Note: the PDK is modified. The flow below ran on ASAP7 with modified .lib files, in which the cells' delays, pin capacitances and power were randomly rescaled. The results are therefore not those of the original ASAP7. The other PDK files (.lef, .gds, wire RC) are unchanged.

<file path="src/rtl/decode_exec_reg.sv">
// rtl/decode_exec_reg.sv - decode-to-execute pipeline register with load-use bubble, flush and backpressure
// Optional DECODE_EXEC_STATS_EN adds bubbleCnt/stallCnt event counters.
module decode_exec_reg #(
    parameter int XLEN    = 32,
    parameter int ALUOP_W = 4
) (
    input  logic               clk,
    input  logic               rst_n,
    input  logic               idValid,
    output logic               idReady,
    input  logic [XLEN-1:0]    idPc,
    input  logic [4:0]         idRa1,
    input  logic [4:0]         idRa2,
    input  logic               idUsesRs1,
    input  logic               idUsesRs2,
    input  logic [XLEN-1:0]    idR1Val,
    input  logic [XLEN-1:0]    idR2Val,
    input  logic [XLEN-1:0]    idImm,
    input  logic [4:0]         idRd,
    input  logic               idRegWrite,
    input  logic               idMemRead,
    input  logic               idMemWrite,
    input  logic [ALUOP_W-1:0] idAluOp,
    input  logic [2:0]         idFunct3,
    input  logic               exReady,
    input  logic               execMemValid,
    input  logic               flush,
    output logic               exValid,
    output logic [XLEN-1:0]    exPc,
    output logic [XLEN-1:0]    exR1Val,
    output logic [XLEN-1:0]    exR2Val,
    output logic [XLEN-1:0]    exImm,
    output logic [4:0]         exRa1,
    output logic [4:0]         exRa2,
    output logic [4:0]         exRd,
    output logic               exRegWrite,
    output logic               exMemRead,
    output logic               exMemWrite,
    output logic [ALUOP_W-1:0] exAluOp,
    output logic [2:0]         exFunct3
`ifdef DECODE_EXEC_STATS_EN
    ,
    output logic [31:0]        bubbleCnt,
    output logic [31:0]        stallCnt
`endif
);

    typedef struct packed {
        logic [XLEN-1:0]    pc;
        logic [XLEN-1:0]    r1;
        logic [XLEN-1:0]    r2;
        logic [XLEN-1:0]    imm;
        logic [4:0]         ra1;
        logic [4:0]         ra2;
        logic [4:0]         rd;
        logic               reg_write;
        logic               mem_read;
        logic               mem_write;
        logic [ALUOP_W-1:0] alu_op;
        logic [2:0]         funct3;
    } ex_fields_t;

    ex_fields_t fields_q, fields_d;
    logic       valid_q, valid_d;
    logic       advance;
    logic       load_use;
    logic       rs1_hit, rs2_hit;

    assign advance  = !valid_q || exReady;
    assign rs1_hit  = idUsesRs1 && (idRa1 == fields_q.rd);
    assign rs2_hit  = idUsesRs2 && (idRa2 == fields_q.rd);
    // Load data not yet back: a dependent consumer must wait one slot.
    assign load_use = valid_q && fields_q.mem_read && !execMemValid &&
                      (fields_q.rd != 5'd0) && (rs1_hit || rs2_hit);
    assign idReady  = advance && !load_use && !flush;

    always_comb begin
        fields_d = fields_q;
        valid_d  = valid_q;
        if (flush) begin
            valid_d            = 1'b0;
            fields_d.reg_write = 1'b0;
            fields_d.mem_read  = 1'b0;
            fields_d.mem_write = 1'b0;
        end else if (advance) begin
            if (!load_use && idValid) begin
                valid_d            = 1'b1;
                fields_d.pc        = idPc;
                fields_d.r1        = idR1Val;
                fields_d.r2        = idR2Val;
                fields_d.imm       = idImm;
                fields_d.ra1       = idRa1;
                fields_d.ra2       = idRa2;
                fields_d.rd        = idRd;
                fields_d.reg_write = idRegWrite;
                fields_d.mem_read  = idMemRead;
                fields_d.mem_write = idMemWrite;
                fields_d.alu_op    = idAluOp;
                fields_d.funct3    = idFunct3;
            end else begin
                // Bubble or empty slot: data is kept, only validity and side effects drop.
                valid_d            = 1'b0;
                fields_d.reg_write = 1'b0;
                fields_d.mem_read  = 1'b0;
                fields_d.mem_write = 1'b0;
            end
        end
    end

    always_ff @(posedge clk or negedge rst_n) begin
        if (!rst_n) begin
            fields_q <= '0;
            valid_q  <= 1'b0;
        end else begin
            fields_q <= fields_d;
            valid_q  <= valid_d;
        end
    end

    assign exValid    = valid_q;
    assign exPc       = fields_q.pc;
    assign exR1Val    = fields_q.r1;
    assign exR2Val    = fields_q.r2;
    assign exImm      = fields_q.imm;
    assign exRa1      = fields_q.ra1;
    assign exRa2      = fields_q.ra2;
    assign exRd       = fields_q.rd;
    assign exRegWrite = fields_q.reg_write && valid_q;
    assign exMemRead  = fields_q.mem_read && valid_q;
    assign exMemWrite = fields_q.mem_write && valid_q;
    assign exAluOp    = fields_q.alu_op;
    assign exFunct3   = fields_q.funct3;

`ifdef DECODE_EXEC_STATS_EN
    logic [31:0] bubble_cnt_q, bubble_cnt_d;
    logic [31:0] stall_cnt_q, stall_cnt_d;

    always_comb begin
        bubble_cnt_d = bubble_cnt_q;
        stall_cnt_d  = stall_cnt_q;
        if (!flush && advance && load_use) begin
            bubble_cnt_d = bubble_cnt_q + 32'd1;
        end
        if (!flush && idValid && !idReady) begin
            stall_cnt_d = stall_cnt_q + 32'd1;
        end
    end

    always_ff @(posedge clk or negedge rst_n) begin
        if (!rst_n) begin
            bubble_cnt_q <= '0;
            stall_cnt_q  <= '0;
        end else begin
            bubble_cnt_q <= bubble_cnt_d;
            stall_cnt_q  <= stall_cnt_d;
        end
    end

    assign bubbleCnt = bubble_cnt_q;
    assign stallCnt  = stall_cnt_q;
`endif

endmodule

</file>
<file path="config.mk">
export PLATFORM = asap7
export DESIGN_NAME = decode_exec_reg
export DESIGN_NICKNAME = d
export VERILOG_FILES = /design/src/rtl/decode_exec_reg.sv
export SDC_FILE = /design/constraint.sdc
export NUM_CORES = 1
export LEC_CHECK = 0
export BC_NLDM_LIB_FILES = /design/modified/asap7sc7p5t_AO_RVT_FF_nldm_211120.lib /design/modified/asap7sc7p5t_INVBUF_RVT_FF_nldm_220122.lib /design/modified/asap7sc7p5t_OA_RVT_FF_nldm_211120.lib /design/modified/asap7sc7p5t_SIMPLE_RVT_FF_nldm_211120.lib /design/modified/asap7sc7p5t_SEQ_RVT_FF_nldm_220123.lib
export BUFFER_PORTS_ARGS = -buffer_cell BUFx4_ASAP7_75t_R
export CAP_MARGIN = 20
export CORE_UTILIZATION = 52
export CORNER = BC
export DETAILED_ROUTE_END_ITERATION = 12
export PLACE_DENSITY = 0.87
export SKIP_CTS_REPAIR_TIMING = 1
export SYNTH_ARGS = -nofsm -noshare
export SYNTH_HDL_FRONTEND = slang
export SYNTH_SLANG_ARGS = --single-unit
</file>
<file path="constraint.sdc">
# times in ps, capacitances in fF
create_clock -name clk -period 310 [get_ports clk]
set_clock_uncertainty 15 [all_clocks]
set_input_delay 62 -clock clk [delete_from_list [all_inputs] [get_ports clk]]
set_output_delay 62 -clock clk [all_outputs]
set_load 1 [all_outputs]
</file>
<file path="asap7_excerpts/config.mk">
# Some lines of asap7/config.mk
# The design's config.mk overrides what is set with ?=.
export DONT_USE_CELLS          = *x1p*_ASAP7* *xp*_ASAP7*
export DONT_USE_CELLS          += SDF* ICG*
export IO_PLACER_H             ?= M4
export IO_PLACER_V             ?= M5
export PLACE_DENSITY ?= 0.60
export MIN_ROUTING_LAYER       ?= M2
export MIN_CLK_ROUTING_LAYER   ?= M4
export MAX_ROUTING_LAYER       ?= M7
</file>
<file path="asap7_excerpts/tech.lef">
# Some lines of asap7/lef/asap7_tech_1x_201209.lef
LAYER M1
  TYPE ROUTING ;
  DIRECTION VERTICAL ;
  PITCH 0.036 ;
  WIDTH 0.018 ;
END M1
LAYER M2
  TYPE ROUTING ;
  DIRECTION HORIZONTAL ;
  WIDTH 0.018 ;
  PITCH 0.045 0.036 ;
END M2
LAYER M3
  TYPE ROUTING ;
  DIRECTION VERTICAL ;
  PITCH 0.036 ;
  WIDTH 0.018 ;
END M3
LAYER M4
  TYPE ROUTING ;
  DIRECTION HORIZONTAL ;
  PITCH 0.048 ;
  WIDTH 0.024 ;
END M4
LAYER M5
  TYPE ROUTING ;
  DIRECTION VERTICAL ;
  PITCH 0.048 ;
  WIDTH 0.024 ;
END M5
LAYER M6
  TYPE ROUTING ;
  DIRECTION HORIZONTAL ;
  PITCH 0.064 ;
  WIDTH 0.032 ;
END M6
LAYER M7
  TYPE ROUTING ;
  DIRECTION VERTICAL ;
  PITCH 0.064 ;
  WIDTH 0.032 ;
  TYPE ROUTING ;
  DIRECTION VERTICAL ;
END M7
# Some lines of asap7/lef/asap7sc7p5t_28_R_1x_220121a.lef
SITE asap7sc7p5t
  CLASS CORE ;
  SIZE 0.054 BY 0.270 ;
END asap7sc7p5t
</file>
<file path="asap7_excerpts/setRC.tcl">
# Some lines of asap7/setRC.tcl
# kohm/um and fF/um, for estimates until the routed wires are extracted.
set_layer_rc -layer M2 -resistance 4.62311E-02 -capacitance 1.84542E-01
set_layer_rc -layer M3 -resistance 3.63251E-02 -capacitance 1.53955E-01
set_layer_rc -layer M4 -resistance 2.03083E-02 -capacitance 1.89434E-01
set_layer_rc -layer M5 -resistance 1.93005E-02 -capacitance 1.71593E-01
set_layer_rc -layer M6 -resistance 1.18619E-02 -capacitance 1.76146E-01
set_layer_rc -layer M7 -resistance 1.25311E-02 -capacitance 1.47030E-01
set_wire_rc -signal -resistance 3.23151E-02 -capacitance 1.73323E-01
set_wire_rc -clock -resistance 5.13971E-02 -capacitance 1.44549E-01
</file>
<file path="asap7_excerpts/modified/cells.lib">
/* Modified .lib (not the original ASAP7 values) */
/* Excerpt of the modified library that the flow read. It holds, for a selection of cell families,
   the type with the most total area after synthesis of run 1. Some cells of the worst setup path
   after layout of run 1 are included. Delay tables are given for some arcs of that path, cut to the
   rows and columns near its slews and loads. Of an arc's conditions, only those that set its delay
   on the path are kept. Further tables are examples, with their first few index points only. Units
   and nominal conditions, the same in each file, are given once. Other cells, attributes and tables
   are omitted. */
/* /design/modified/asap7sc7p5t_AO_RVT_FF_nldm_211120.lib (modified) */
library (asap7sc7p5t_AO_RVT_FF_nldm_211120) {
  delay_model : table_lookup;
  capacitive_load_unit (1,ff);
  leakage_power_unit : "1pW";
  time_unit : "1ps";
  voltage_unit : "1V";
  nom_voltage : 0.77;
  lu_table_template (delay_template_7x7_x1) {
    variable_1 : input_net_transition;
    variable_2 : total_output_net_capacitance;
  }
  cell (AO21x2_ASAP7_75t_R) {
    area : 0.10206;
    leakage_power () {
      value : 163.914;
    }
    pin (Y) {
      direction : output;
      function : "(A1 * A2) + (B)";
      max_capacitance : 92.16;
      timing () {
        related_pin : "A2";
        timing_sense : positive_unate;
        timing_type : combinational;
        cell_rise (delay_template_7x7_x1) {
          index_1 ("160, 320");
          index_2 ("1.44, 2.88");
          values ( \
            "30.8586, 33.4633", \
            "37.5015, 40.4415" \
          );
        }
      }
    }
    pin (A1) {
      direction : input;
      capacitance : 0.470923;
    }
    pin (A2) {
      direction : input;
      capacitance : 0.483024;
    }
    pin (B) {
      direction : input;
      capacitance : 0.483216;
    }
  }
}
/* /design/modified/asap7sc7p5t_INVBUF_RVT_FF_nldm_220122.lib (modified) */
library (asap7sc7p5t_INVBUF_RVT_FF_nldm_211120) {
  lu_table_template (delay_template_7x7_x1) {
    variable_1 : input_net_transition;
    variable_2 : total_output_net_capacitance;
  }
  power_lut_template (power_template_7x7_x1) {
    variable_1 : input_transition_time;
    variable_2 : total_output_net_capacitance;
  }
  cell (BUFx24_ASAP7_75t_R) {
    area : 0.4374;
    pin (Y) {
      direction : output;
      function : "A";
      max_capacitance : 1474.56;
      timing () {
        related_pin : "A";
        timing_sense : positive_unate;
        timing_type : combinational;
        cell_rise (delay_template_7x7_x1) {
          index_1 ("40, 80");
          index_2 ("92.16, 184.32");
          values ( \
            "25.2558, 34.2759", \
            "29.451, 38.5159" \
          );
        }
      }
    }
    pin (A) {
      direction : input;
      capacitance : 2.81594;
    }
  }
  cell (BUFx2_ASAP7_75t_R) {
    area : 0.0729;
    leakage_power () {
      value : 110.463;
    }
    pin (Y) {
      direction : output;
      function : "A";
      max_capacitance : 92.16;
      internal_power () {
        related_pin : "A";
        rise_power (power_template_7x7_x1) {
          index_1 ("5, 10");
          index_2 ("1.44, 2.88, 5.76");
          values ( \
            "0.259103, 0.270927, 0.283477", \
            "0.251347, 0.261643, 0.273591" \
          );
        }
      }
    }
    pin (A) {
      direction : input;
      capacitance : 0.623205;
    }
  }
  cell (BUFx4_ASAP7_75t_R) {
    area : 0.10206;
    pin (Y) {
      direction : output;
      function : "A";
      max_capacitance : 184.32;
      timing () {
        related_pin : "A";
        timing_sense : positive_unate;
        timing_type : combinational;
        cell_rise (delay_template_7x7_x1) {
          index_1 ("5, 10, 20");
          index_2 ("2.88, 5.76");
          values ( \
            "10.9445, 12.5716", \
            "11.8907, 13.5567", \
            "13.7917, 15.4052" \
          );
        }
      }
    }
    pin (A) {
      direction : input;
      capacitance : 0.628523;
    }
  }
  cell (INVx1_ASAP7_75t_R) {
    area : 0.04374;
    leakage_power () {
      value : 30.9854;
    }
    pin (Y) {
      direction : output;
      function : "!A";
      max_capacitance : 46.08;
      timing () {
        related_pin : "A";
        timing_sense : negative_unate;
        timing_type : combinational;
        cell_rise (delay_template_7x7_x1) {
          index_1 ("5, 10, 20");
          index_2 ("0.72, 1.44, 2.88");
          values ( \
            "4.01549, 5.54232, 8.53211", \
            "5.15819, 6.84248, 9.8188", \
            "6.77535, 9.01259, 12.538" \
          );
        }
      }
    }
    pin (A) {
      direction : input;
      capacitance : 0.731576;
    }
  }
}
/* /design/modified/asap7sc7p5t_OA_RVT_FF_nldm_211120.lib (modified) */
library (asap7sc7p5t_OA_RVT_FF_nldm_211120) {
  lu_table_template (delay_template_7x7_x1) {
    variable_1 : input_net_transition;
    variable_2 : total_output_net_capacitance;
  }
  power_lut_template (power_template_7x7_x1) {
    variable_1 : input_transition_time;
    variable_2 : total_output_net_capacitance;
  }
  cell (OA211x2_ASAP7_75t_R) {
    area : 0.11664;
    leakage_power () {
      value : 137.338;
    }
    pin (Y) {
      direction : output;
      function : "(A1 * B * C) + (A2 * B * C)";
      max_capacitance : 92.16;
      internal_power () {
        related_pin : "C";
        when : "(!A1 * A2 * B)";
        rise_power (power_template_7x7_x1) {
          index_1 ("5, 10");
          index_2 ("1.44, 2.88");
          values ( \
            "0.312014, 0.32017", \
            "0.30912, 0.317001" \
          );
        }
      }
    }
    pin (A1) {
      direction : input;
      capacitance : 0.470814;
    }
    pin (A2) {
      direction : input;
      capacitance : 0.496265;
    }
    pin (B) {
      direction : input;
      capacitance : 0.380205;
    }
    pin (C) {
      direction : input;
      capacitance : 0.389117;
    }
  }
  cell (OA22x2_ASAP7_75t_R) {
    area : 0.1458;
    pin (Y) {
      direction : output;
      function : "(A1 * B1) + (A1 * B2) + (A2 * B1) + (A2 * B2)";
      max_capacitance : 92.16;
      timing () {
        related_pin : "B1";
        timing_sense : positive_unate;
        timing_type : combinational;
        when : "(A1 * !A2 * !B2)";
        cell_fall (delay_template_7x7_x1) {
          index_1 ("5, 10");
          index_2 ("5.76, 11.52, 23.04, 46.08");
          values ( \
            "22.3094, 28.7626, 40.702, 64.0225", \
            "23.3135, 29.7614, 41.7086, 65.0301" \
          );
        }
      }
    }
    pin (A1) {
      direction : input;
      capacitance : 0.531408;
    }
    pin (A2) {
      direction : input;
      capacitance : 0.565144;
    }
    pin (B1) {
      direction : input;
      capacitance : 0.489987;
    }
    pin (B2) {
      direction : input;
      capacitance : 0.537839;
    }
  }
  cell (OAI21x1_ASAP7_75t_R) {
    area : 0.11664;
    pin (Y) {
      direction : output;
      function : "(!A1 * !A2) + (!B)";
      max_capacitance : 46.08;
      timing () {
        related_pin : "A1";
        timing_sense : negative_unate;
        timing_type : combinational;
        cell_rise (delay_template_7x7_x1) {
          index_1 ("40, 80");
          index_2 ("5.76, 11.52, 23.04");
          values ( \
            "27.693, 40.4078, 65.5494", \
            "36.1816, 51.3085, 76.9039" \
          );
        }
      }
    }
    pin (A1) {
      direction : input;
      capacitance : 1.07811;
    }
    pin (A2) {
      direction : input;
      capacitance : 0.93866;
    }
    pin (B) {
      direction : input;
      capacitance : 1.19963;
    }
  }
}
/* /design/modified/asap7sc7p5t_SIMPLE_RVT_FF_nldm_211120.lib (modified) */
library (asap7sc7p5t_SIMPLE_RVT_FF_nldm_250407) {
  lu_table_template (delay_template_7x7) {
    variable_1 : input_net_transition;
    variable_2 : total_output_net_capacitance;
  }
  cell (AND5x1_ASAP7_75t_R) {
    area : 0.11664;
    cell_leakage_power : 64.8619;
    leakage_power () {
      value : 64.8619;
    }
    pin (Y) {
      direction : output;
      function : "(A * B * C * D * E)";
      max_capacitance : 368.64;
      timing () {
        related_pin : "A";
        timing_sense : positive_unate;
        timing_type : combinational;
        cell_rise (delay_template_7x7) {
          index_1 ("5, 10");
          index_2 ("5.76, 11.52, 23.04");
          values ( \
            "23.9873, 33.8658, 52.7601", \
            "24.7014, 34.5728, 53.476" \
          );
        }
      }
    }
    pin (A) {
      direction : input;
      capacitance : 0.554465;
    }
    pin (B) {
      direction : input;
      capacitance : 0.510618;
    }
    pin (C) {
      direction : input;
      capacitance : 0.509233;
    }
    pin (D) {
      direction : input;
      capacitance : 0.508918;
    }
    pin (E) {
      direction : input;
      capacitance : 0.549197;
    }
  }
  cell (NAND2x1_ASAP7_75t_R) {
    area : 0.08748;
    cell_leakage_power : 105.883;
    leakage_power () {
      value : 105.883;
    }
    pin (Y) {
      direction : output;
      function : "(!A) + (!B)";
      max_capacitance : 46.08;
      timing () {
        related_pin : "A";
        timing_sense : negative_unate;
        timing_type : combinational;
        cell_rise (delay_template_7x7) {
          index_1 ("5, 10, 20");
          index_2 ("0.72, 1.44");
          values ( \
            "4.26522, 5.36646", \
            "5.16669, 6.27451", \
            "6.76187, 8.08" \
          );
        }
      }
    }
    pin (A) {
      direction : input;
      capacitance : 0.927923;
    }
    pin (B) {
      direction : input;
      capacitance : 0.929273;
    }
  }
  cell (NOR2x1_ASAP7_75t_R) {
    area : 0.08748;
    cell_leakage_power : 44.9554;
    leakage_power () {
      value : 44.9554;
    }
    pin (Y) {
      direction : output;
      function : "(!A * !B)";
      max_capacitance : 46.08;
      timing () {
        related_pin : "A";
        timing_sense : negative_unate;
        timing_type : combinational;
        cell_rise (delay_template_7x7) {
          index_1 ("5, 10, 20");
          index_2 ("0.72, 1.44");
          values ( \
            "4.87375, 6.23068", \
            "5.74918, 7.14942", \
            "6.87701, 8.54648" \
          );
        }
      }
    }
    pin (A) {
      direction : input;
      capacitance : 0.969602;
    }
    pin (B) {
      direction : input;
      capacitance : 0.982729;
    }
  }
  cell (OR4x1_ASAP7_75t_R) {
    area : 0.10206;
    cell_leakage_power : 73.0704;
    leakage_power () {
      value : 73.0704;
    }
    pin (Y) {
      direction : output;
      function : "(A) + (B) + (C) + (D)";
      max_capacitance : 46.08;
      timing () {
        related_pin : "C";
        timing_sense : positive_unate;
        timing_type : combinational;
        cell_fall (delay_template_7x7) {
          index_1 ("5, 10");
          index_2 ("0.72, 1.44, 2.88");
          values ( \
            "20.0088, 22.3147, 26.0782", \
            "20.7235, 23.0188, 26.7866" \
          );
        }
      }
    }
    pin (A) {
      direction : input;
      capacitance : 0.709484;
    }
    pin (B) {
      direction : input;
      capacitance : 0.662737;
    }
    pin (C) {
      direction : input;
      capacitance : 0.661321;
    }
    pin (D) {
      direction : input;
      capacitance : 0.680878;
    }
  }
  cell (TIEHIx1_ASAP7_75t_R) {
    area : 0.04374;
    cell_leakage_power : 0.821604;
    leakage_power () {
      value : 0.821604;
    }
    pin (H) {
      direction : output;
      function : "1";
    }
  }
  cell (XNOR2x2_ASAP7_75t_R) {
    area : 0.16038;
    cell_leakage_power : 146.647;
    leakage_power () {
      value : 146.647;
    }
    pin (Y) {
      direction : output;
      function : "(A * B) + (!A * !B)";
      max_capacitance : 92.16;
      timing () {
        related_pin : "B";
        timing_sense : negative_unate;
        timing_type : combinational;
        when : "!A";
        cell_fall (delay_template_7x7) {
          index_1 ("5, 10");
          index_2 ("1.44, 2.88");
          values ( \
            "20.6304, 22.8099", \
            "21.6385, 23.8137" \
          );
        }
      }
    }
    pin (A) {
      direction : input;
      capacitance : 1.14717;
    }
    pin (B) {
      direction : input;
      capacitance : 1.0752;
    }
  }
}
/* /design/modified/asap7sc7p5t_SEQ_RVT_FF_nldm_220123.lib (modified) */
library (asap7sc7p5t_SEQ_RVT_FF_nldm_220123) {
  lu_table_template (delay_template_7x7) {
    variable_1 : input_net_transition;
    variable_2 : total_output_net_capacitance;
  }
  power_lut_template (passive_power_template_7x1) {
    variable_1 : input_transition_time;
  }
  cell (DFFASRHQNx1_ASAP7_75t_R) {
    area : 0.37908;
    leakage_power () {
      value : 211.645;
    }
    pin (QN) {
      direction : output;
      function : "IQN";
      max_capacitance : 46.08;
      timing () {
        related_pin : "CLK";
        timing_sense : non_unate;
        timing_type : rising_edge;
        cell_rise (delay_template_7x7) {
          index_1 ("5, 10");
          index_2 ("0.72, 1.44");
          values ( \
            "19.2108, 21.0474", \
            "19.9987, 21.8405" \
          );
        }
      }
    }
    pin (CLK) {
      direction : input;
      capacitance : 0.452837;
      internal_power () {
        when : "(!D * !RESETN * !SETN * !QN)";
        rise_power (passive_power_template_7x1) {
          index_1 ("5, 10");
          values ( \
            "0.36795, 0.362626" \
          );
        }
      }
    }
    pin (D) {
      direction : input;
      capacitance : 0.561086;
    }
    pin (RESETN) {
      direction : input;
      capacitance : 0.722618;
    }
    pin (SETN) {
      direction : input;
      capacitance : 1.04801;
    }
    ff (IQN,IQNN) {
      clear : "!SETN";
      clocked_on : "CLK";
      next_state : "!D";
      preset : "!RESETN";
    }
  }
}
</file>
# results with the modified .lib
---- Yosys cells after proc, flatten, opt, wreduce, memory -nomap -nowiden ----
Index checks and enable logic that the tools add are counted.
word-level totals
  latch bits .............................. 0
  memory bits (writable) .................. 0
  memories kept ........................... 0
  bits in read-only memories .............. 0
  logic and storage cells ................. 43
  bits in registers ....................... 154
cells by class
  multiply operators ...................... 0
  order comparisons ....................... 0
  equality and inequality tests ........... 2
  multiplexer cells ....................... 7
  bitwise gates (word level) .............. 1
  reductions and logical operators ........ 20
  shifts and indexed selects .............. 0
  add/sub/neg operators ................... 0
  div/mod/pow operators ................... 0
operator list
  kind                 count
  1-bit logical AND    11
  5-bit == test        2
  10-bit two-way mux   1
  7-bit two-way mux    1
  3-bit two-way mux    2
  5-bit nonzero test   1
  1-bit zero test      4
  1-bit two-way mux    3
  3-bit AND reduction  1
  1-bit logical OR     2
  2-bit nonzero test   1
  1-bit inverter       1

---- Depth between registers and ports, before layout ----
Gate-level depths: netlist of run 1.
  word-level depth ........................ 9
  mapped depth ............................ 8

---- Least setup slack after synthesis of run 1 ----
No wires, ideal clock.
  kind .................................... input to output
  start point ............................. input idRa1[0]
  end point ............................... output idReady
  path buffers ............................ 2
  path slack .............................. 81.3 ps
  arrival time ............................ 151.7 ps
  required time ........................... 233.0 ps
  cell stages on the path ................. 6
  cells stage by stage .................... XNOR2x2 OR4x1 OA22x2 BUFx6f BUFx2 OA21x2
between the ends
  word-level cells in the longest chain between the ends .. 7
RTL lines
  what                             line  text
  start, declared                  12    input logic [4:0] idRa1,
  5-bit == test                    70    assign rs1_hit = idUsesRs1 && (idRa1 == fields_q.rd);
  1-bit logical AND                70
  1-bit logical OR                 74    (fields_q.rd != 5'd0) && (rs1_hit || rs2_hit);
  1-bit logical AND                74
  1-bit zero test                  75    assign idReady = advance && !load_use && !flush;
  1-bit logical AND (2 in series)  75
  end, declared                    10    output logic idReady,
No other way between the ends.

---- Worst setup path in the final report of run 1 ----
  start point ............................. input idRa1[0]
  end point ............................... register fields_q, in the netlist exImm[5]
between the ends
  word-level cells in the longest chain between the ends .. 7
RTL lines
  what                           line  text
  5-bit == test                  70
  1-bit logical AND              70
  1-bit logical OR               74
  1-bit logical AND              74
  1-bit zero test                86    if (!load_use && idValid) begin
  1-bit logical AND              86
  3-bit AND reduction (no line)  --
  end signal, assigned           115   fields_q <= fields_d;
  end, declared                  63    ex_fields_t fields_q, fields_d;
No other way between the ends.
A chain may end at the register's enable or synchronous reset.

---- Cells and area after synthesis of run 1, for the excerpt's cell types ----
instances and area
  cell type         count  total area (µm²)
  DFFASRHQNx1       154    58.378
  OA211x2           150    17.496
  BUFx2             194    14.143
  AO21x2            100    10.206
  INVx1             156    6.823
  XNOR2x2           7      1.123
  OR4x1             3      0.306
  NOR2x1            3      0.262
  OAI21x1           2      0.233
  OA22x2            1      0.146
  AND5x1            1      0.117
  NAND2x1           1      0.087
  TIEHIx1           1      0.044
  other types (12)  83     9.579
  all cells         856    118.944

---- Worst setup path after layout of run 1, arc by arc ----
Loads are pin plus wire capacitance. Wire resistance can move a delay away from a plain table lookup.
launch
  kind .................................... input to register
  arrival at the input port ............... 62.0 ps
arcs
  cell type  timing arc  edges         input wire delay (ps)  input transition (ps)  fanout  output load (fF)  cell delay (ps)
  BUFx4      A -> Y      rise -> rise  0.1                    0.2                    2       1.85              9.4
  XNOR2x2    B -> Y      rise -> fall  0.2                    5.1                    1       0.78              19.6
  OR4x1      C -> Y      fall -> fall  0.1                    5.7                    1       0.93              20.8
  OA22x2     B1 -> Y     fall -> fall  0.1                    8.8                    25      16.78             31.7
  OAI21x1    A1 -> Y     fall -> rise  6.6                    48.4                   9       7.82              33.8
  BUFx24     A -> Y      rise -> rise  1.2                    50.2                   142     93.28             19.1
  AO21x2     A2 -> Y     rise -> rise  112.4                  354.6                  1       0.60              37.2
end of the path
  arrival time ............................ 354.3 ps
  required time ........................... 320.7 ps
  path slack .............................. -33.6 ps

# results with the modified .lib
==> metrics.txt, run 1 <==
status=finished with violations; failing checks=max-slew violations, negative setup slack; most frequent cell after synthesis=BUFx2; iteration-0 DRC count of the detailed router=297; Reg clk slew, reported paths=7 ps; Static Leak=86.38 nW; worst slew pin tran=359.6 ps; clock tree buffer depth=2; Mapped Cells=856; TritonCTS clock tree=done; Final Setup Violations=64; RSZ-0062 raised after global routing=no; WL M2=913 um; hpwl dp=1.940 mm; Async S/R FF share, synth=100.0%; largest net degree at the start of global routing=152; cell area after layout=149.0 um^2; routed vias=8,700; M3 WL=1.196 mm; DRC=0; IO Pins=316; CP startpoint=idRa1[0]; ANT cells=0; setup slack after layout=-33.58 ps; Core Box Area=223.7 um^2; Slew HR=-12.38%; Initial DRT Pass Iterations=4; Tot Pwr=0.002247 W; fraction of layout cells with a size suffix above 1=54.00%; area of the multi-input gates=35.75 um^2; CP Max Fanout=142; Root Buffer=BUFx4; # nets final=1,298; # port buffers=315; Fillers=1,095; cts bufs inserted=17; Synthesis Warnings=1; Die Footprint=293.2 um^2; Power Density=15,080 nW/um^2; vias per cell=6.905; DR WL/cell=2.192 um; Min-Delay Path Class=register to register; post-placement cell area=144.2 um^2; Final Util=66.61%; WL final=2.762 mm; sequential element share of the synthesized area=49.08%; Critical Path End Type=register; achievable frequency=2.910 GHz; max_cap viols=0; DR WL M4=484 um; mapped cell area=118.9 um^2; Site Rows=55; Worst-Skew Late Latency=38 ps; Die Width=17.12 um; Tmin final=343.6 ps; pre-CTS setup slack=49.93 ps; register area=58.38 um^2; worst hold start=fields_q[7]; period utilization=110.8%; top cell type's share of synthesized area=49.08%; Worst VDD drop=7.354 mV; average cell area after synthesis=0.1390 um^2; Area Growth Syn to Fin=25.30%; clock sinks=154; Initial Util=53.16%; htree depth=4; chip height=17.12 um; max-slew violations=45; Netlist cell types=25; post-route ant nets=0; Crit path required time=321 ps; Yosys reg bits=154; post-synth top area cell=DFFASRHQNx1; top_reg_cell synth=DFFASRHQNx1; FF-to-FF Start=exRd[4]; GPL Wtd Cong=0.5569; first-pass GRT wire length=4.285 mm; WP data arrival=354 ps; total grt overflow=0; most frequent cells after synthesis=BUFx2 (194), INVx1 (156), DFFASRHQNx1 (154), OA211x2 (150), AO21x2 (100); Crit Path Category=input pin to register; GRT Util Overall=11.24%; Synth area leaders=DFFASRHQNx1 (49%), OA211x2 (15%), BUFx2 (12%), AO21x2 (8.6%), INVx1 (5.7%); number of global-route vias before repair=7,942; Startpoint Class=input pin; final hold violation count=0
-- placed cells by master (no fill, tap or decap), types with 2 or more instances in the layout --
| master | n |
|---|---|
| AO22x1 | 3 |
| NOR2x1 | 3 |
| BUFx10 | 16 |
| BUFx3 | 7 |
| OAI21x1 | 2 |
| DFFASRHQNx1 | 154 |
| OR4x1 | 2 |
| OA211x2 | 150 |
| INVx1 | 156 |
| INVx6 | 2 |
| INVx5 | 4 |
| AO21x1 | 51 |
| OA21x2 | 3 |
| TIEHIx1 | 154 |
| AO21x2 | 100 |
| XNOR2x2 | 7 |
| INVx3 | 5 |
| BUFx4 | 316 |
| INVx4 | 2 |
-- registers in the layout (all words and copies together), names as in the netlist, 3 cells and up --
name and flops:
exFunct3 3, exR1Val 32, exRd 5, exImm 32
fields_q 3, exRa2 5, exRa1 5, exR2Val 32
exPc 32, exAluOp 4
-- final timing paths --
| kind | to | slack (ps) | cells past startpoint |
|---|---|---|---|
| max | exImm[5] | -34 | 7 |
| min reg2reg | fields_q[7] | 15 | 2 |
| max reg2reg | exImm[5] | -29 | 6 |
| max in group asynchronous | exPc[23] | 189 | 1 |
| min in group asynchronous | exImm[28] | 26 | 1 |
| min | fields_q[7] | 15 | 2 |
-- critical path: stages --
cell	delay (ps)
BUFx4	9
XNOR2x2	20
OR4x1	21
OA22x2	32
OAI21x1	34
BUFx24	19
AO21x2	37
-- logic make-up (layout without fill, tap and decap cells) --
kind of cell	after synthesis	in the layout	share of synthesized area (%)
simple gates	11	11	0.8703
compound gates	310	310	27.95
xor+xnor	9	9	1.226
other cells	1	154	0.03677
buf+inv	371	512	20.84
flops	154	154	49.08
-- final cells by class --
class                      count  area share (%)
sequential                   154           39.17
clock inverter                13          0.7924
timing repair buffer         324           22.37
clock buffer                  19           2.426
inverter                     156           4.578
tap                          110           2.152
tie                          154           4.520
multi-input combinational    330           23.99
-- layer usage --
| metal | up-vias | global-route usage, % | part of all wire (%) |
|---|---|---|---|
| M1 | 3087 | - | - |
| M2 | 4687 | 26.22 | 33 |
| M3 | 768 | 18.94 | 43 |
| M4 | 158 | 6.611 | 18 |
| M5 | 0 | 4.640 | 6.1 |
| M6 | 0 | 0 | 0 |
| M7 | - | 0 | 0 |
-- metrics by stage --
stage	setup TNS [ps]	std cells	hold slack [ps]
detailed placement	0	1228	14.90
global placement	0	1228	14.83
CTS	0	1260	15.24
floorplan	0	1009	13.65
global route	0	1260	16.17
finish	-1389	1260	15.10
-- report_power, final --
group          switching [W]  total [W]  internal [W]  leakage (nW)
Combinational       0.000237   0.000671      0.000434          61.7
Clock               0.000315   0.000710      0.000395          5.17
Sequential         0.0000430   0.000866      0.000823          19.5
Total               0.000595    0.00225       0.00165          86.4
(Power assumes the default switching activity.)
==> run 2, diff against run 1 <==
- MAX_ROUTING_LAYER: default -> M5
# results with the modified .lib
==> run 2 against run 1 <==
Power is 0.90% lower. Worst hold slack hardly changed. Highest routed layer unchanged. The run now ends clean. Non-clock buffer count is 4 higher. Sequential power hardly changed. Fmax is 36% higher. Design area hardly changed.
==> metrics.txt, run 2 (synthesis gave the netlist of run 1 again) <==
status=finished, final reports clean (was finished with violations); first-pass GRT wire length=4.305 mm (was 4.285 mm); TritonCTS clock tree=done (unchanged); chip height=17.12 um (unchanged); period utilization=81.27% (was 110.8%); Die Width=17.12 um (unchanged); Area Growth Syn to Fin=25.42% (was 25.30%); area of the multi-input gates=35.75 um^2 (unchanged); ANT cells=0 (unchanged); WL M2=955 um (was 913 um); worst slew pin tran=190.8 ps (was 359.6 ps); Power Density=14,930 nW/um^2 (was 15,080 nW/um^2); cts bufs inserted=17 (unchanged); GPL Wtd Cong=0.6119 (was 0.5569); post-route ant nets=0 (unchanged); Critical Path End Type=register (unchanged); vias per cell=6.802 (was 6.905); DRC=0 (unchanged); iteration-0 DRC count of the detailed router=318 (was 297); WL final=2.799 mm (was 2.762 mm); Crit Path Category=input pin to register (unchanged); Min-Delay Path Class=register to register (unchanged); Die Footprint=293.2 um^2 (unchanged); Site Rows=55 (unchanged); clock sinks=154 (unchanged); Root Buffer=BUFx4 (unchanged); post-placement cell area=144.5 um^2 (was 144.2 um^2); routed vias=8,598 (was 8,700); TNS Setup=0 ps (was -1389 ps); max_cap viols=0 (unchanged); CP Max Fanout=102 (was 142); Fillers=1,078 (was 1,095); Worst-Skew Late Latency=38 ps (about the same); Initial DRT Pass Iterations=4 (unchanged); commonest non-fill, non-tap cells in the layout=BUFx4 (316), INVx1 (156), DFFASRHQNx1 (154), TIEHIx1 (154), OA211x2 (150) (unchanged); clock tree buffer depth=2 (unchanged); Worst VDD drop=5.250 mV (was 7.354 mV); Initial Util=53.16% (unchanged); number of global-route vias before repair=7,812 (was 7,942); GRT Util Overall=14.84% (was 11.24%); # nets final=1,302 (was 1,298); Core Box Area=223.7 um^2 (unchanged); DR WL M4=444 um (was 484 um); Reg clk slew, reported paths=8 ps (was 7 ps); # port buffers=315 (unchanged); commonest non-fill, non-tap cell in the layout=BUFx4 (unchanged); Slew HR=40.37% (was -12.38%); Tmin final=251.9 ps (was 343.6 ps); WHS=15.09 ps (was 15.10 ps); hpwl dp=1.987 mm (was 1.940 mm); fraction of layout cells with a size suffix above 1=54.16% (was 54.00%); M3 WL=1.233 mm (was 1.196 mm); register area=58.38 um^2 (unchanged); htree depth=4 (unchanged); Static Leak=86.58 nW (was 86.38 nW); Final Setup Violations=0 (was 64); DR WL/cell=2.214 um (was 2.192 um); largest net degree at the start of global routing=114 (was 152); max-slew violations=0 (was 45); Final Util=66.68% (was 66.61%); achievable frequency=3.969 GHz (was 2.910 GHz); cell area after layout=149.2 um^2 (was 149.0 um^2); WP data arrival=268 ps (was 354 ps); RSZ-0062 raised after global routing=no (unchanged); Startpoint Class=input pin (unchanged); Crit path required time=326 ps (was 321 ps); total grt overflow=0 (unchanged); final hold violation count=0 (unchanged); IO Pins=316 (unchanged)
run 2: path summary, 6_finish.rpt:
| path | from | endpoint | slack [ps] | cells past startpoint |
|---|---|---|---|---|
| worst min-delay path | fields_q[7] | fields_q[7] | 15 | 2 |
| max in group asynchronous | rst_n | exRa1[3] | 194 | 2 |
| min in group asynchronous | rst_n | exImm[25] | 28 | 1 |
| worst max-delay path | idRa1[0] | exR1Val[14] | 58 | 7 |
| worst max register to register | exRd[0] | exR1Val[14] | 63 | 6 |
| worst min register to register | fields_q[7] | fields_q[7] | 15 | 2 |
run 2: stage by stage:
stage	std cells	power [W]	worst slack, ps
6_report	1264	0.002227	58.07
5_1_grt	1264	0.002284	65.66
4_1_cts	1264	0.002234	68.48
3_5_place_dp	1232	0.001542	68.59
3_3_place_gp	1232	0.001537	68.63
2_1_floorplan	1009	0.001333	81.30
run 2: power breakdown:
group	leakage, nW	internal (W)	total [W]	switching [W]
sequential	19.5	0.000824	0.000866	0.0000421
clock	4.97	0.000376	0.000691	0.000315
combinational	62.1	0.000431	0.000670	0.000239
total	86.6	0.00163	0.00223	0.000596
run 2: layout make-up:
class	instances	area share (%)
Tie cell	154	4.515
Sequential cell	154	39.13
Timing Repair Buffer	328	22.55
Clock buffer	17	2.258
Multi-Input combinational cell	330	23.96
Tap cell	110	2.150
Clock inverter	15	0.8600
Inverter	156	4.574
run 2: routing by layer:
layer  GRT usage [%]  share of wire [%]
M6                 -                  0
M3             19.58                 44
M7                 -                  0
M2             26.67                 34
M4             6.361                 16
M5             4.450                5.9
run 2: worst max-delay path, cell delays in order:
cell	delay (ps)
BUFx4	9
XNOR2x2	20
OR4x1	20
OA22x2	24
BUFx6f	14
OA211x2	41
AO21x2	17
==> run 3, diff against run 2 <==
- ABC_AREA: default -> 1
- CORE_UTILIZATION: 52 -> 49
- PLACE_DENSITY: 0.87 -> 0.84
- clock period: 310 -> 215 ps (I/O delays scaled with it)
# results with the modified .lib
==> run 3 against run 2 <==
Via count grew 6.4%. Worst setup slack lost 48 ps. Synthesized cell count grew 20%. Sequential power grew 44%. Utilization shrank 4.0 points. Critical path type is now register to register. Highest routed layer unchanged. Synthesized area grew 19%. Design area grew 19%. Flip-flop and latch count is the same.
==> metrics.txt, run 3 <==
Startpoint Class=register (was input pin); setup slack after layout=10.28 ps (was 58.07 ps); FF-to-FF Start=exRd[1] (was exRd[0]); WL final=2.937 mm (was 2.799 mm); largest net degree at the start of global routing=68 (was 114); mapped cell area=141.6 um^2 (was 118.9 um^2); Die Width=19.00 um (was 17.12 um); Async S/R FF share, synth=100.0% (unchanged); ANT cells=0 (unchanged); Mapped Cells=1,027 (was 856); Min-Delay Path Class=input pin to register (was register to register); Die Footprint=361.0 um^2 (was 293.2 um^2); GPL Wtd Cong=0.6023 (was 0.6119); final hold violation count=0 (unchanged); Power Density=18,610 nW/um^2 (was 14,930 nW/um^2); status=finished, final reports clean (unchanged); RSZ-0062 raised after global routing=no (unchanged); Crit Path Category=register to register (was input pin to register); FF-to-FF End=exImm[21] (was exR1Val[14]); Reg clk slew, reported paths=11 ps (was 8 ps); post-route ant nets=0 (unchanged); cts bufs inserted=17 (unchanged); Tmin final=204.7 ps; worst hold stages=3 (was 2); critical path endpoint=exImm[21] (was exR1Val[14]); Critical Path End Type=register (unchanged); achievable frequency=4.885 GHz; Buf/Inv on CP=2 (unchanged); worst slew pin tran=233.4 ps (was 190.8 ps); WL M2=1.038 mm (was 955 um); Static Leak=125.3 nW (was 86.58 nW); iteration-0 DRC count of the detailed router=187 (was 318); critical path's most frequent cell=NAND2x1; number of global-route vias before repair=8,500 (was 7,812); top_reg_cell synth=DFFASRHQNx1 (unchanged); Fillers=1,398 (was 1,078); routed vias=9,148 (was 8,598); sequential element share of the synthesized area=41.23% (was 49.08%); most frequent cells after synthesis=NAND2x1 (274), BUFx2 (172), INVx1 (157), NAND3x1 (155), DFFASRHQNx1 (154) (was BUFx2 (194), INVx1 (156), DFFASRHQNx1 (154), OA211x2 (150), AO21x2 (100)); TNS Setup=0 ps (unchanged); DR WL/cell=1.935 um (was 2.214 um); hpwl dp=2.195 mm (was 1.987 mm); TritonCTS clock tree=done (unchanged); htree depth=4 (unchanged); vias per cell=6.026 (was 6.802); Yosys reg bits=154 (unchanged); # nets final=1,542 (was 1,302); CP Max Fanout=67 (was 102); pre-CTS setup slack=35.08 ps (was 68.59 ps); Worst-Skew Late Latency=39 ps (was 38 ps); commonest non-fill, non-tap cells in the layout=BUFx4 (316), NAND2x1 (274), INVx1 (157), NAND3x1 (155) (was BUFx4 (316), INVx1 (156), DFFASRHQNx1 (154), TIEHIx1 (154), OA211x2 (150)); Crit path required time=234 ps (was 326 ps); period utilization=95.22%; IO Pins=316 (unchanged); Slew HR=27.08% (was 40.37%); clock sinks=154 (unchanged); Synthesis Warnings=1 (unchanged); Reg2Reg Setup Slack=10 ps (was 63 ps); fraction of layout cells with a size suffix above 1=34.65% (was 54.16%); Synth area leaders=DFFASRHQNx1 (41%), NAND3x1 (18%), NAND2x1 (17%), BUFx2 (8.9%), NAND2x2 (6.0%) (was DFFASRHQNx1 (49%), OA211x2 (15%), BUFx2 (12%), AO21x2 (8.6%), INVx1 (5.7%)); Final Setup Violations=0 (unchanged); DR WL M4=411 um (was 444 um); DRC=0 (unchanged); cell count along the critical path=10 (was 7); clock tree buffer depth=2 (unchanged); M3 WL=1.343 mm (was 1.233 mm); max_cap viols=0 (unchanged); worst r2r path cells=10 (was 6); top cell type's share of synthesized area=41.23% (was 49.08%); Netlist cell types=20 (was 25); GRT Util Overall=12.80% (was 14.84%); Core Box Area=283.8 um^2 (was 223.7 um^2); max incr delay on CP=31 ps (was 41 ps); CP startpoint=exRd[1] (was idRa1[0]); Initial DRT Pass Iterations=4 (unchanged); most frequent cell after synthesis=NAND2x1 (was BUFx2); commonest non-fill, non-tap cell in the layout=BUFx4 (unchanged); worst hold start=idR2Val[19] (was fields_q[7]); Area Growth Syn to Fin=25.62% (was 25.42%); total grt overflow=0 (unchanged); CP delay by family, top=simple AND/OR/NAND/NOR gates (was compound AO/OA/AOI/OAI gates); WP data arrival=224 ps (was 268 ps); max-slew violations=0 (unchanged); Root Buffer=BUFx4 (unchanged); CP max stage cell=DFFASRHQNx1 (was OA211x2); first-pass GRT wire length=4.494 mm (was 4.305 mm); Worst VDD drop=6.946 mV (was 5.250 mV); Initial Util=49.89% (was 53.16%); # port buffers=315 (unchanged); cells along the critical path=INVx3, NAND2x1, NAND2x1, NOR2x1, NAND3x1, NAND2x1, NAND2x2, BUFx6f, NAND3x1, NAND2x1 (was BUFx4, XNOR2x2, OR4x1, OA22x2, BUFx6f, OA211x2, AO21x2); Final Util=62.67% (was 66.68%); average cell area after synthesis=0.1379 um^2 (was 0.1390 um^2); chip height=19.00 um (was 17.12 um); post-synth top area cell=DFFASRHQNx1 (unchanged); Site Rows=62 (was 55)
run 3: cell count changes after synthesis, moves of 6 or more:
cell,change
NAND2x1,+273
XNOR2x2,-7
AO21x2,-100
BUFx2,-22
OA211x2,-150
NOR2x1,+6
BUFx3,+9
NAND3x1,+155
NAND2x2,+58
AO21x1,-51
run 3: cells by family (layout without fill, tap and decap cells):
group,Yosys count,after routing,synth area share (%)
compound gates,4,4,0.3295
buf+inv,363,577,16.76
flops,154,154,41.23
other cells,1,154,0.03089
simple gates,505,505,41.65
run 3: cell type report:
cell class | instances | area, um^2 | share of cell area (%)
Multi-Input combinational cell | 509 | 59.50 | 33.45
Sequential cell | 154 | 58.38 | 32.82
Timing Repair Buffer | 383 | 37.92 | 21.32
Inverter | 162 | 7.203 | 4.049
Tie cell | 154 | 6.736 | 3.787
Clock buffer | 22 | 3.732 | 2.098
Tap cell | 124 | 3.616 | 2.033
Clock inverter | 10 | 0.7873 | 0.4426
run 3: worst min-delay path: cells and delay by family:
family	cells	cell delay, ps
buffers and inverters	1	10
and+or+nand+nor	2	9
run 3: per-stage QoR:
step | total power, W | hold slack [ps] | cell area [um^2] | cells
floorplan | 0.001963 | 9.125 | 148.3 | 1180
global placement | 0.002308 | 9.872 | 169.6 | 1434
detailed placement | 0.002320 | 9.902 | 169.6 | 1434
CTS | 0.003307 | -5.050 | 174.1 | 1466
global route | 0.003414 | 0.03587 | 177.9 | 1518
finish | 0.003311 | 0.7633 | 177.9 | 1518
run 3: worst min path at each step:
stage                              to  slack, ps
after floorplan               exPc[2]          9
after global placement     exR2Val[4]         10
after detailed placement    exImm[19]         10
after CTS                  exAluOp[0]         -5
after global routing         exImm[7]       0.04
final                     exR2Val[19]        0.8
run 3: routing by layer:
metal / track usage (%) / share of wire (%)
M7: - / 0
M6: - / 0
M5: 3.360 / 4.9
M4: 5.349 / 14
M3: 17.81 / 46
M2: 22.21 / 35
run 3: report_power, final:
group          switching [W]  total, W  internal (W)
logic               0.000509   0.00107      0.000564
registers          0.0000641   0.00125       0.00119
clock network       0.000424  0.000983      0.000559
total               0.000997   0.00331       0.00231
